===== src/rtl/wb_commit_unit.sv =====
// rtl/wb_commit_unit.sv - write-back commit: GPR write port, HI/LO, forwarding record (optional WB_RETIRE_CNT_EN commit counter)
module wb_commit_unit #(
    parameter int          DATA_W   = 32,
    parameter logic [4:0]  LINK_REG = 5'd31
) (
    input  logic                  Clk,
    input  logic                  Reset_n,
    input  logic                  MemToRegIn,
    input  logic [DATA_W-1:0]     LoadDataIn,
    input  logic [DATA_W-1:0]     ALUResultIn,
    input  logic [2*DATA_W-1:0]   ALU64ResultIn,
    input  logic [DATA_W-1:0]     PC4In,
    input  logic                  RegWriteIn,
    input  logic                  LinkIn,
    input  logic [1:0]            RegDstIn,
    input  logic [4:0]            RtIn,
    input  logic [4:0]            RdIn,
    input  logic                  HiSrcIn,
    input  logic                  LoSrcIn,
    input  logic                  HiWriteIn,
    input  logic                  LoWriteIn,
    output logic                  RegWriteOut,
    output logic [4:0]            WriteRegOut,
    output logic [DATA_W-1:0]     WriteDataOut,
    output logic [DATA_W-1:0]     HiOut,
    output logic [DATA_W-1:0]     LoOut,
    output logic                  FwdValidOut,
    output logic [4:0]            FwdRegOut,
    output logic [DATA_W-1:0]     FwdDataOut
`ifdef WB_RETIRE_CNT_EN
    ,
    output logic [31:0]           RetireCountOut
`endif
);

    logic [DATA_W-1:0] hiReg;
    logic [DATA_W-1:0] loReg;
    logic              fwdValid;
    logic [4:0]        fwdReg;
    logic [DATA_W-1:0] fwdData;

    // Destination index, write data and effective write enable (zero latency)
    always_comb begin
        WriteRegOut = RtIn;
        case (RegDstIn)
            2'b00:   WriteRegOut = RtIn;
            2'b01:   WriteRegOut = RdIn;
            2'b10:   WriteRegOut = LINK_REG;
            default: WriteRegOut = RtIn;
        endcase

        WriteDataOut = ALUResultIn;
        if (LinkIn)
            WriteDataOut = PC4In;
        else if (MemToRegIn)
            WriteDataOut = LoadDataIn;

        // Reserved destination and $0 are dropped; no writes while in reset
        RegWriteOut = Reset_n & RegWriteIn & (RegDstIn != 2'b11) & (WriteRegOut != 5'd0);
    end

    // Architectural HI register
    always_ff @(posedge Clk or negedge Reset_n) begin
        if (!Reset_n)
            hiReg <= '0;
        else if (HiWriteIn)
            hiReg <= HiSrcIn ? ALUResultIn : ALU64ResultIn[2*DATA_W-1:DATA_W];
    end

    // Architectural LO register, independent of HI
    always_ff @(posedge Clk or negedge Reset_n) begin
        if (!Reset_n)
            loReg <= '0;
        else if (LoWriteIn)
            loReg <= LoSrcIn ? ALUResultIn : ALU64ResultIn[DATA_W-1:0];
    end

    // One-cycle forwarding record; index/data hold when no commit, only valid clears
    always_ff @(posedge Clk or negedge Reset_n) begin
        if (!Reset_n) begin
            fwdValid <= 1'b0;
            fwdReg   <= '0;
            fwdData  <= '0;
        end else begin
            fwdValid <= RegWriteOut;
            if (RegWriteOut) begin
                fwdReg  <= WriteRegOut;
                fwdData <= WriteDataOut;
            end
        end
    end

    assign HiOut       = hiReg;
    assign LoOut       = loReg;
    assign FwdValidOut = fwdValid;
    assign FwdRegOut   = fwdReg;
    assign FwdDataOut  = fwdData;

`ifdef WB_RETIRE_CNT_EN
    logic [31:0] retireCount;

    // Count commits once regardless of how many targets they write; wraps silently
    always_ff @(posedge Clk or negedge Reset_n) begin
        if (!Reset_n)
            retireCount <= '0;
        else if (RegWriteOut | HiWriteIn | LoWriteIn)
            retireCount <= retireCount + 32'd1;
    end

    assign RetireCountOut = retireCount;
`endif

endmodule


===== config.mk =====
export PLATFORM = asap7
export DESIGN_NAME = wb_commit_unit
export DESIGN_NICKNAME = d
export VERILOG_FILES = /design/src/rtl/wb_commit_unit.sv
export SDC_FILE = /design/constraint.sdc
export NUM_CORES = 1
export LEC_CHECK = 0
export ABC_AREA = 1
export BUFFER_PORTS_ARGS = -buffer_cell BUFx2_ASAP7_75t_R
export CORE_MARGIN = 0.75
export CORE_UTILIZATION = 25
export CORNER = BC
export DETAILED_ROUTE_END_ITERATION = 16
export GPL_ROUTABILITY_DRIVEN = 0
export PLACE_DENSITY = 0.47
export SLEW_MARGIN = 10
export SYNTH_ARGS = -nofsm -noshare
export SYNTH_HDL_FRONTEND = slang
export SYNTH_SLANG_ARGS = --single-unit

===== constraint.sdc =====
# times in ps, capacitances in fF
create_clock -name Clk -period 470 [get_ports Clk]
set_clock_uncertainty 5 [all_clocks]
set_input_delay 47 -clock Clk [delete_from_list [all_inputs] [get_ports Clk]]
set_output_delay 47 -clock Clk [all_outputs]
set_load 0.5 [all_outputs]

==> results of run 1 <==
-- per-layer routing --
| layer | global-route usage, % | vias to the layer above | share of wire, % |
|---|---|---|---|
| M6 | 0 | 0 | 0 |
| M1 | - | 2876 | - |
| M2 | 20.3 | 4173 | 40 |
| M7 | 0 | - | 0 |
| M4 | 3.67 | 230 | 9.5 |
| M5 | 4.64 | 0 | 8.8 |
| M3 | 15.4 | 501 | 41 |
-- stage by stage --
step | total power (µW) | worst slack (ps) | hold slack, ps | utilization, % | area, µm²
after global placement | 671 | 137 | 43.6 | 33.5 | 118
after global routing | 884 | 125 | 6.06 | 34.1 | 120
after CTS | 856 | 138 | 7.76 | 34.1 | 120
final | 845 | 137 | 9.26 | 34.1 | 120
after floorplan | 540 | 252 | 25.1 | - | 93.6
after detailed placement | 671 | 139 | 43.6 | 33.5 | 118
-- cell usage in the layout (no fill, tap or decap), types with 4 or more instances in the layout --
cell type,Yosys,final
AO21x1,160,160
BUFx2,36,322
BUFx4,0,9
DFFASRHQNx1,102,102
INVx1,118,118
NAND2x1,75,75
NAND2x2,40,40
NAND3x1,4,4
OA211x2,32,32
OA21x2,64,64
OAI21x1,4,4
OR2x2,32,32
TIEHIx1,1,102
-- kinds of logic (layout without fill, tap and decap cells) --
logic type,after synthesis,count (layout)
xor gates and xnor gates,1,1
other,1,102
and+or+nand+nor,152,152
AOI/OAI and AO/OA,264,264
buffers and inverters,164,461
DFF,102,102
-- worst min-delay path by stage --
stage | from | to
detailed placement | HiOut[30] | HiOut[30]
global placement | HiOut[18] | HiOut[18]
CTS | Reset_n | FwdDataOut[13]
global route | Reset_n | FwdDataOut[13]
floorplan | Reset_n | FwdDataOut[0]
finish | Reset_n | FwdDataOut[13]
-- power by group through the flow --
stage	combinational (µW)	clock [µW]	sequential, µW
2_1_floorplan	197	0	343
3_3_place_gp	327	0	344
3_5_place_dp	326	0	344
4_1_cts	328	192	336
5_1_grt	342	203	339
6_report	323	185	336
-- worst reg2reg max path: stages (launching register included) --
cell	delay (ps)
DFFASRHQNx1	42
INVx1	11
NAND2x1	11
NAND2x2	14
-- cell type report --
cell class	count	area share (%)
Clock buffer	9	0.768
Clock inverter	7	0.914
Inverter	119	4.36
Multi-Input combinational cell	417	34.5
Sequential cell	102	32.3
Tap cell	138	3.36
Tie cell	102	3.73
Timing Repair Buffer	326	20.0
-- registers in the layout (all words and copies together), names as in the netlist --
| name | flops |
|---|---|
| FwdDataOut | 32 |
| HiOut | 32 |
| FwdRegOut | 5 |
| LoOut | 32 |
| FwdValidOut | 1 |
-- repair_timing --
action                    CTS  global route
hold endpoints to repair    3             0
hold buffers                2             0
setup buffers               0             0
==> summary.txt, run 1 <==
Detailed routing
  – DRC violation count after routing: 0
  – Antenna violation net count after detailed routing: 0
  – Wire length on M2: 1240 µm
  – Number of DRC markers after the initial detailed-route iteration: between 100 and 150
  – Number of iterations in the first detailed-routing pass: 3
  – Vias after detailed routing: 7780
  – Total routed wirelength: 3090 µm
  – Via/cell ratio: 6.38
  – WL M4: between 200 and 300 µm
  – Wire length on M3: 1280 µm
  – Post-detailed-route wirelength per cell: approximately 2.5 µm

Floorplan
  – FP Rows: between 60 and 70
  – DIE WIDTH: slightly above 20 µm
  – Die Y-Extent: 20.4 µm
  – Die footprint: 415 µm²
  – Starting Density: between 20% and 30%
  – Placeable core region: 351 µm²
  – IO Count: 321

Pwr
  – Maximum resistive drop on vdd: 0.00144 V
  – Switching part of the total power: 35.4%
  – Switching power total: 299 µW
  – Clk pwr share: 21.9%
  – Cell Pwr Density: about 7100 nW/µm²
  – Static leakage: about 0.058 µW
  – Sequential group share of total power: 39.8%
  – Total internal power: 546 µW
  – Share of power burned in combinational logic: approximately two fifths

Synthesis
  – Share of Yosys cell area claimed by the top area cell type: 43.4%
  – Portion of the post-synthesis area used by sequential elements: around 43%
  – Parity-gate share of the synthesized area counting xor and xnor cells: less than 1%
  – Dominant register cell in the synthesized netlist: DFFASRHQNx1
  – Flip-flop and latch count after synthesis: between 100 and 150
  – Synth cell count leaders: AO21x1, INVx1, DFFASRHQNx1, NAND2x1, OA21x2
  – Dominant cells by area after synthesis: DFFASRHQNx1, AO21x1, NAND2x1
  – Gate count after technology mapping: 684
  – Compound-Gate Fraction of Synth Area: 28.3%
  – Adder-cell area share of the yosys netlist: 0%
  – Biggest area consumer among synthesized cells: DFFASRHQNx1
  – Cell variety after synth: 20
  – Number of warning messages in the yosys log: 1
  – Average cell area after synthesis: between 0.1 and 0.15 µm²
  – Area of the mapped netlist: between 80 and 90 µm²
  – Combinational family with the most area after synthesis: compound AO/OA/AOI/OAI gates
  – Dominant cell by count in the synthesized netlist: AO21x1
  – Basic-gate share of the synthesized area counting and, or, nand and nor cells: 17.9%
  – Async SR Flop Fraction: 100%

Cells and area
  – Area added between synthesis and finish: 34.2%
  – Area of the multi-input gates: between 40 and 50 µm²
  – Fraction of layout cells with a size suffix above 1: 47.3%
  – Number of fill cells in the layout: between 1500 and 2000
  – Final Instance Count excl. Fillers: 1220
  – Antenna cells: 0
  – Fin nets: approximately 1300
  – Register cell area after layout: about 39 µm²

Critical path
  – Endpoint kind of the worst setup timing path: primary output
  – Capturing instance or port of the critical path: WriteDataOut[17]
  – Type of element launching the critical path: primary input
  – Logic depth of the worst setup path including buffers: 5
  – Logic depth of the worst register-to-register path: 3
  – CP max-delay cell: INVx1
  – Buf+Inv Stages, Crit Path: 3
  – R2R Path End: FwdDataOut[23]
  – Category of the critical setup timing path: primary input to primary output
  – Crit path cell chain: BUFx2, INVx1, OA211x2, AO21x1, BUFx2
  – Crit path top cell by count: BUFx2
  – Slack of the worst reg-to-reg path: 377 ps
  – CP arrival: 281 ps
  – Source of the critical timing path: LinkIn
  – CP max stage delay: 74 ps
  – Maximum net fanout on the critical path: 33
  – Data required time at the worst endpoint: 418 ps
  – Crit-path leading delay family: buffers and inverters
  – Startpoint of the lowest-slack register-to-register path: FwdDataOut[23]

Timing
  – # setup viols final: 0
  – Final Max Tran Viols: 0
  – Worst-margin pin slew: 225 ps
  – Final hold vios: 0
  – Fin crit share: 70.9%
  – Maximum clock frequency: about 3000 MHz
  – Setup repair after global routing missed its margin: no
  – Aggregate negative setup slack: 0 ps
  – Final critical-path required period: ~330 ps
  – Worst-case headroom to the max-slew limit: 29.6%

GRT
  – First-pass GRT wire length: 4410 µm
  – Overall global routing resource usage: just under 9%
  – Gr ovfl total: 0
  – Via count of the first global-routing pass: 7269
  – Maximum number of pins on one net before global-route repair: 100

Job
  – MaxCap Viol Count: 0

Clock network
  – Clock-pin slew reported for the worst setup and hold paths after clock tree synthesis: 25 ps
  – Clock buffers created by TritonCTS: 9
  – Clk Latency, worst-skew pair: a little over 50 ps
  – Htree depth: 3
  – Library cell used as clock root buffer: BUFx4
  – Total clock sinks: 102
  – CTS Buffer Depth: 2
  – Clock tree from TritonCTS: done
  – CTS-repair resized insts: 0

Worst hold path
  – Worst min-delay path category: primary input to asynchronous set/reset pin

Placement
  – Count of input and output buffers: 320
  – HPWL Detailed: 2390 µm
  – Number of placed instances with taps included: between 1000 and 1500

Run status
  – Run status: finished, final reports clean
Note: power is estimated with default switching activity, not from simulation.
==> run 2: changes to the inputs <==
Settings changed: ABC_AREA 1 to 0, PLACE_DENSITY 0.47 to 0.46.
Clock period 470 ps to 320 ps, I/O delays scaled along.
==> summary.txt, run 2 <==
Floorplan
  – DIE WIDTH: 20.9 µm
  – IO Count: approximately 320
  – Die Y-Extent: approximately 21 µm
  – Starting Density: 25.4%
  – FP Rows: 71
  – Die footprint: 438 µm²
  – Placeable core region: 372 µm²

Cells and area
  – Register cell area after layout: 38.7 µm²
  – Final Instance Count excl. Fillers: 1444
  – Leading cell type in the layout, fill and taps excluded: BUFx2
  – Fraction of layout cells with a size suffix above 1: 47.1%
  – Area added between synthesis and finish: 42.3%
  – Number of fill cells in the layout: around 2100
  – Area of the multi-input gates: 42.2 µm²
  – Top library cells by usage in the layout, fill and taps aside: BUFx2, INVx1, DFFASRHQNx1, TIEHIx1, NAND2x1
  – Antenna cells: 0
  – Fin nets: 1478

Pwr
  – Pwr Total: 1300 µW
  – Switching power total: 464 µW
  – Cell Pwr Density: 9680 nW/µm²
  – Sequential group share of total power: between 30% and 40%
  – Switching part of the total power: 35.7%
  – Share of power burned in combinational logic: about two fifths
  – Maximum resistive drop on vdd: 0.00367 V
  – Clk pwr share: 22.1%
  – Total internal power: 836 µW
  – Static leakage: 0.0644 µW

Synthesis
  – Area of the mapped netlist: 94.3 µm²
  – Dominant cell by count in the synthesized netlist: INVx1
  – Gate count after technology mapping: 782
  – Portion of the post-synthesis area used by sequential elements: about two fifths
  – Dominant cells by area after synthesis: DFFASRHQNx1, INVx1, NAND2x1
  – Dominant register cell in the synthesized netlist: DFFASRHQNx1
  – Share of Yosys cell area claimed by the top area cell type: 41.0%
  – Cell variety after synth: 25
  – Number of warning messages in the yosys log: 1
  – Flip-flop and latch count after synthesis: 102
  – Synth cell count leaders: INVx1, DFFASRHQNx1, NAND2x1, AOI21x1, OA211x2
  – Async SR Flop Fraction: 100%
  – Biggest area consumer among synthesized cells: DFFASRHQNx1
  – Average cell area after synthesis: 0.121 µm²

Clock network
  – CTS Buffer Depth: 2
  – CTS-repair resized insts: 0
  – Htree depth: 3
  – Library cell used as clock root buffer: BUFx4
  – Clock-pin slew reported for the worst setup and hold paths after clock tree synthesis: 25 ps
  – Clock buffers created by TritonCTS: 9
  – Total clock sinks: 102
  – Number of hold-repair buffers added at the cts stage: ~120
  – Post-CTS Setup Repair Bufs: 0
  – Clk Latency, worst-skew pair: 52 ps
  – Clock tree from TritonCTS: done

Timing
  – Fin Hold WS: 3.56 ps
  – # setup viols final: 0
  – Final setup margin: 73.8 ps
  – Worst-case headroom to the max-slew limit: between 40% and 50%
  – Maximum clock frequency: 4060 MHz
  – Final Max Tran Viols: 0
  – Final hold vios: 0
  – Setup repair after global routing missed its margin: no
  – Worst-margin pin slew: 176 ps
  – Final critical-path required period: 246 ps
  – Aggregate negative setup slack: 0 ps
  – Fin crit share: about 77%

Placement
  – Count of input and output buffers: 320
  – Pre-CTS setup slack: 76.5 ps
  – Number of placed instances with taps included: 1306
  – HPWL Detailed: 2440 µm

Detailed routing
  – Post-detailed-route wirelength per cell: 2.15 µm
  – DRC violation count after routing: 0
  – Via/cell ratio: between 6 and 7
  – Total routed wirelength: 3100 µm
  – Antenna violation net count after detailed routing: 0
  – Vias after detailed routing: 8778
  – Number of iterations in the first detailed-routing pass: 4
  – Number of DRC markers after the initial detailed-route iteration: 153

GRT
  – Via count of the first global-routing pass: 8388
  – Overall global routing resource usage: between 8 and 9%
  – First-pass GRT wire length: ~4600 µm
  – Gr ovfl total: 0
  – Maximum number of pins on one net before global-route repair: 55

Critical path
  – Type of element launching the critical path: primary input
  – Endpoint kind of the worst setup timing path: primary output
  – Category of the critical setup timing path: primary input to primary output
  – CP arrival: around 210 ps
  – Data required time at the worst endpoint: 283 ps
  – Maximum net fanout on the critical path: 35

Run status
  – Run status: finished, final reports clean

Job
  – MaxCap Viol Count: 0

Worst hold path
  – Worst min-delay path category: primary input to register
[run 2: area by class of cell]
| class | instances | area share (%) |
|---|---|---|
| tie cells | 102 | 3.32 |
| clock buffers | 9 | 0.684 |
| clock inverters | 7 | 1.04 |
| flip-flops and latches | 102 | 28.8 |
| well taps | 142 | 3.08 |
| inverters | 204 | 6.66 |
| repair buffers | 456 | 25.0 |
| multi-input cells | 422 | 31.4 |
[run 2: path summary, 6_finish.rpt]
check | startpoint | to | slack (ps) | depth (start not counted)
worst max-delay path | MemToRegIn | WriteDataOut[8] | 74 | 7
worst min-delay path | PC4In[28] | FwdDataOut[28] | 4 | 3
worst max register to register | FwdDataOut[31] | FwdDataOut[31] | 220 | 3
worst min register to register | LoOut[29] | LoOut[29] | 35 | 1
max in group asynchronous | Reset_n | FwdDataOut[29] | 221 | 4
min in group asynchronous | Reset_n | HiOut[8] | 15 | 4
[run 2: cells by family after synthesis]
| logic type | Yosys count | share of synthesized area (%) |
|---|---|---|
| buffers and inverters | 257 | 14.3 |
| AOI/OAI and AO/OA | 242 | 27.9 |
| and+or+nand+nor | 180 | 16.8 |
| DFF | 102 | 41.0 |
| other | 1 | 0.0464 |
[run 2: worst max-delay path, stage by stage]
cell and delay, ps:
BUFx2 36, BUFx6f 36, NAND2x1 19, OA21x2 18, NOR2x1 7, AO21x1 21
BUFx2 15
[run 2: power by group through the flow]
stage          clock network, µW  logic (µW)  registers, µW
2_1_floorplan                  0         277            524
3_3_place_gp                   0         467            528
3_5_place_dp                   0         467            528
4_1_cts                      298         503            516
5_1_grt                      312         528            520
6_report                     287         497            515
[run 2: per-stage QoR]
stage	utilization, %	instance area (µm²)
3_3_place_gp	33.1	123
3_5_place_dp	33.1	123
2_1_floorplan	-	98.8
5_1_grt	36.1	134
6_report	36.1	134
4_1_cts	36.0	134
[run 2: metal layers]
layer	part of all wire [%]	up-vias	wire length, µm	track usage [%]
M7	0	-	0	0
M6	0	0	0	0
M5	7.2	0	223	3.60
M4	8.1	218	250	3.30
M3	44	484	1380	16.1
M2	40	4701	1250	19.0
M1	-	3375	-	-
==> run 3: changes to the inputs <==
Settings changed: ABC_AREA 0 to 1, PLACE_DENSITY 0.46 to 0.49.
Clock period 320 ps to 220 ps, I/O delays scaled along.
==> summary.txt, run 3 (same netlist as run 1, synthesis figures left out) <==
Run status
  – Run status: finished, final reports clean

Timing
  – Aggregate negative setup slack: 0 ps
  – Maximum clock frequency: 4760 MHz
  – Final hold vios: 0
  – Final critical-path required period: 210 ps
  – Fin crit share: a little over nine tenths
  – Worst-case headroom to the max-slew limit: between 20% and 30%
  – Setup repair after global routing missed its margin: no
  – # setup viols final: 0
  – Final Max Tran Viols: 0
  – Worst-margin pin slew: 237 ps

Pwr
  – Cell Pwr Density: approximately 14000 nW/µm²
  – Share of power burned in combinational logic: just under 40%
  – Static leakage: 0.0669 µW
  – Total internal power: 1270 µW
  – Maximum resistive drop on vdd: 0.00304 V
  – Clk pwr share: 22.7%
  – Switching part of the total power: 33.3%
  – Switching power total: 637 µW
  – Sequential group share of total power: 37.6%

Worst hold path
  – Worst min-delay path category: primary input to asynchronous set/reset pin

Placement
  – Count of input and output buffers: 320
  – Area after detailed placement: 120 µm²
  – HPWL Detailed: 2380 µm
  – Number of placed instances with taps included: 1220

Floorplan
  – Die Y-Extent: between 20 and 25 µm
  – Starting Density: 25.4%
  – Placeable core region: between 300 and 400 µm²
  – FP Rows: 69
  – IO Count: 321
  – Die footprint: 415 µm²
  – DIE WIDTH: 20.4 µm

Critical path
  – Data required time at the worst endpoint: around 190 ps
  – Buf+Inv Stages, Crit Path: 5
  – CP max-delay cell: BUFx6f
  – Crit path cell chain: BUFx2, INVx1, NAND2x1, OAI22x1, NAND2x1, INVx1, AOI21x1, BUFx6f, BUFx2
  – Endpoint kind of the worst setup timing path: primary output
  – Logic depth of the worst register-to-register path: 3
  – Crit-path leading delay family: buffers and inverters
  – Slack of the worst reg-to-reg path: 128 ps
  – CP arrival: approximately 180 ps
  – CP max stage delay: 24 ps
  – Startpoint of the lowest-slack register-to-register path: FwdDataOut[13]
  – Maximum net fanout on the critical path: 17
  – Category of the critical setup timing path: primary input to primary output
  – R2R Path End: FwdDataOut[13]
  – Type of element launching the critical path: primary input

Cells and area
  – Top library cells by usage in the layout, fill and taps aside: BUFx2, AO21x1, INVx1, DFFASRHQNx1, TIEHIx1
  – Leading cell type in the layout, fill and taps excluded: BUFx2
  – Util after Layout: 37.6%
  – Antenna cells: 0
  – Final Instance Count excl. Fillers: between 1000 and 1500
  – Fraction of layout cells with a size suffix above 1: 54.1%
  – Non-Filler Cell Area, Final: 132 µm²
  – Area added between synthesis and finish: 48.1%
  – Fin nets: 1419

Detailed routing
  – Number of DRC markers after the initial detailed-route iteration: 159
  – Post-detailed-route wirelength per cell: 2.23 µm
  – Vias after detailed routing: 8488
  – Via/cell ratio: 6.15
  – Number of iterations in the first detailed-routing pass: 4
  – DRC violation count after routing: 0
  – Antenna violation net count after detailed routing: 0
  – Total routed wirelength: between 3000 and 4000 µm

GRT
  – Maximum number of pins on one net before global-route repair: between 100 and 150
  – First-pass GRT wire length: between 4000 and 5000 µm
  – Via count of the first global-routing pass: 8324
  – Overall global routing resource usage: 8.97%
  – Gr ovfl total: 0

Clock network
  – Clock-pin slew reported for the worst setup and hold paths after clock tree synthesis: 24 ps
  – CTS-repair resized insts: 0
  – Clock tree from TritonCTS: done
  – Total clock sinks: 102
  – Clk Latency, worst-skew pair: about 50 ps
  – CTS Buffer Depth: 2
  – Clock buffers created by TritonCTS: 9
  – Post-CTS Setup Repair Bufs: 0
  – Htree depth: 3
  – Library cell used as clock root buffer: BUFx4

Job
  – MaxCap Viol Count: 0
run 3: changes by cell type in the layout (fill, tap and decap cells not counted), moves of 24 or more:
| cell | previous run | this run |
|---|---|---|
| AO21x1 | 42 | 160 |
| AO21x2 | 30 | 0 |
| NAND2x2 | 1 | 40 |
| OA211x2 | 65 | 32 |
| OR2x2 | 2 | 32 |
| NOR2x1 | 32 | 1 |
| AOI21x1 | 65 | 2 |
| BUFx2 | 442 | 467 |
| NAND2x1 | 99 | 75 |
| INVx1 | 203 | 118 |
| AND3x1 | 37 | 0 |
| OA21x2 | 34 | 64 |
run 3: timing repair:
item	in CTS	in global routing
hold endpoints to repair	120	4
setup endpoints to repair	0	0
hold buffers	144	1
run 3: final cells by class:
| cell class | instances | area [µm²] |
|---|---|---|
| Fill cell | 1950 | 219 |
| Clock buffer | 13 | 1.53 |
| Multi-Input combinational cell | 417 | 41.3 |
| Sequential cell | 102 | 38.7 |
| Clock inverter | 3 | 0.306 |
| Tap cell | 138 | 4.02 |
| Timing Repair Buffer | 487 | 36.5 |
| Inverter | 119 | 5.22 |
| Tie cell | 102 | 4.46 |
run 3: power by group through the flow:
stage / clock network (µW) / logic, µW / registers, µW
global route: 467 / 800 / 723
detailed placement: 0 / 701 / 736
finish: 435 / 758 / 719
global placement: 0 / 702 / 735
floorplan: 0 / 420 / 733
CTS: 447 / 765 / 719
run 3: per-stage QoR:
step / power, µW / hold WS [ps] / setup WS, ps
after global placement: 1440 / 43.4 / 14.1
after global routing: 1990 / 0.277 / 1.86
after floorplan: 1150 / 0.0965 / 28.1
final: 1910 / 3.13 / 9.79
after CTS: 1930 / 0.192 / 12.5
after detailed placement: 1440 / 43.6 / 12.9
run 3: worst max-delay path by stage:
| stage | from | endpoint | slack [ps] | depth (start not counted) |
|---|---|---|---|---|
| after floorplan | RegDstIn[0] | FwdDataOut[10] | 28 | 10 |
| after global placement | RegDstIn[1] | RegWriteOut | 14 | 9 |
| after detailed placement | RegDstIn[1] | FwdDataOut[6] | 13 | 10 |
| after CTS | RegDstIn[1] | RegWriteOut | 12 | 9 |
| after global routing | RegDstIn[1] | RegWriteOut | 2 | 9 |
| final | RegDstIn[1] | RegWriteOut | 10 | 9 |
run 3: per-layer routing:
| layer | routed length [µm] | global-route usage [%] | vias up |
|---|---|---|---|
| M3 | 1390 | 17.0 | 557 |
| M5 | 203 | 3.56 | 0 |
| M1 | - | - | 3198 |
| M4 | 272 | 2.94 | 218 |
| M2 | 1210 | 20.6 | 4515 |
| M7 | 0 | 0 | - |
| M6 | 0 | 0 | 0 |
run 3: worst min-delay path, stage by stage:
cell    delay [ps]
BUFx2           10
BUFx2           12
BUFx2           15
BUFx6f          29
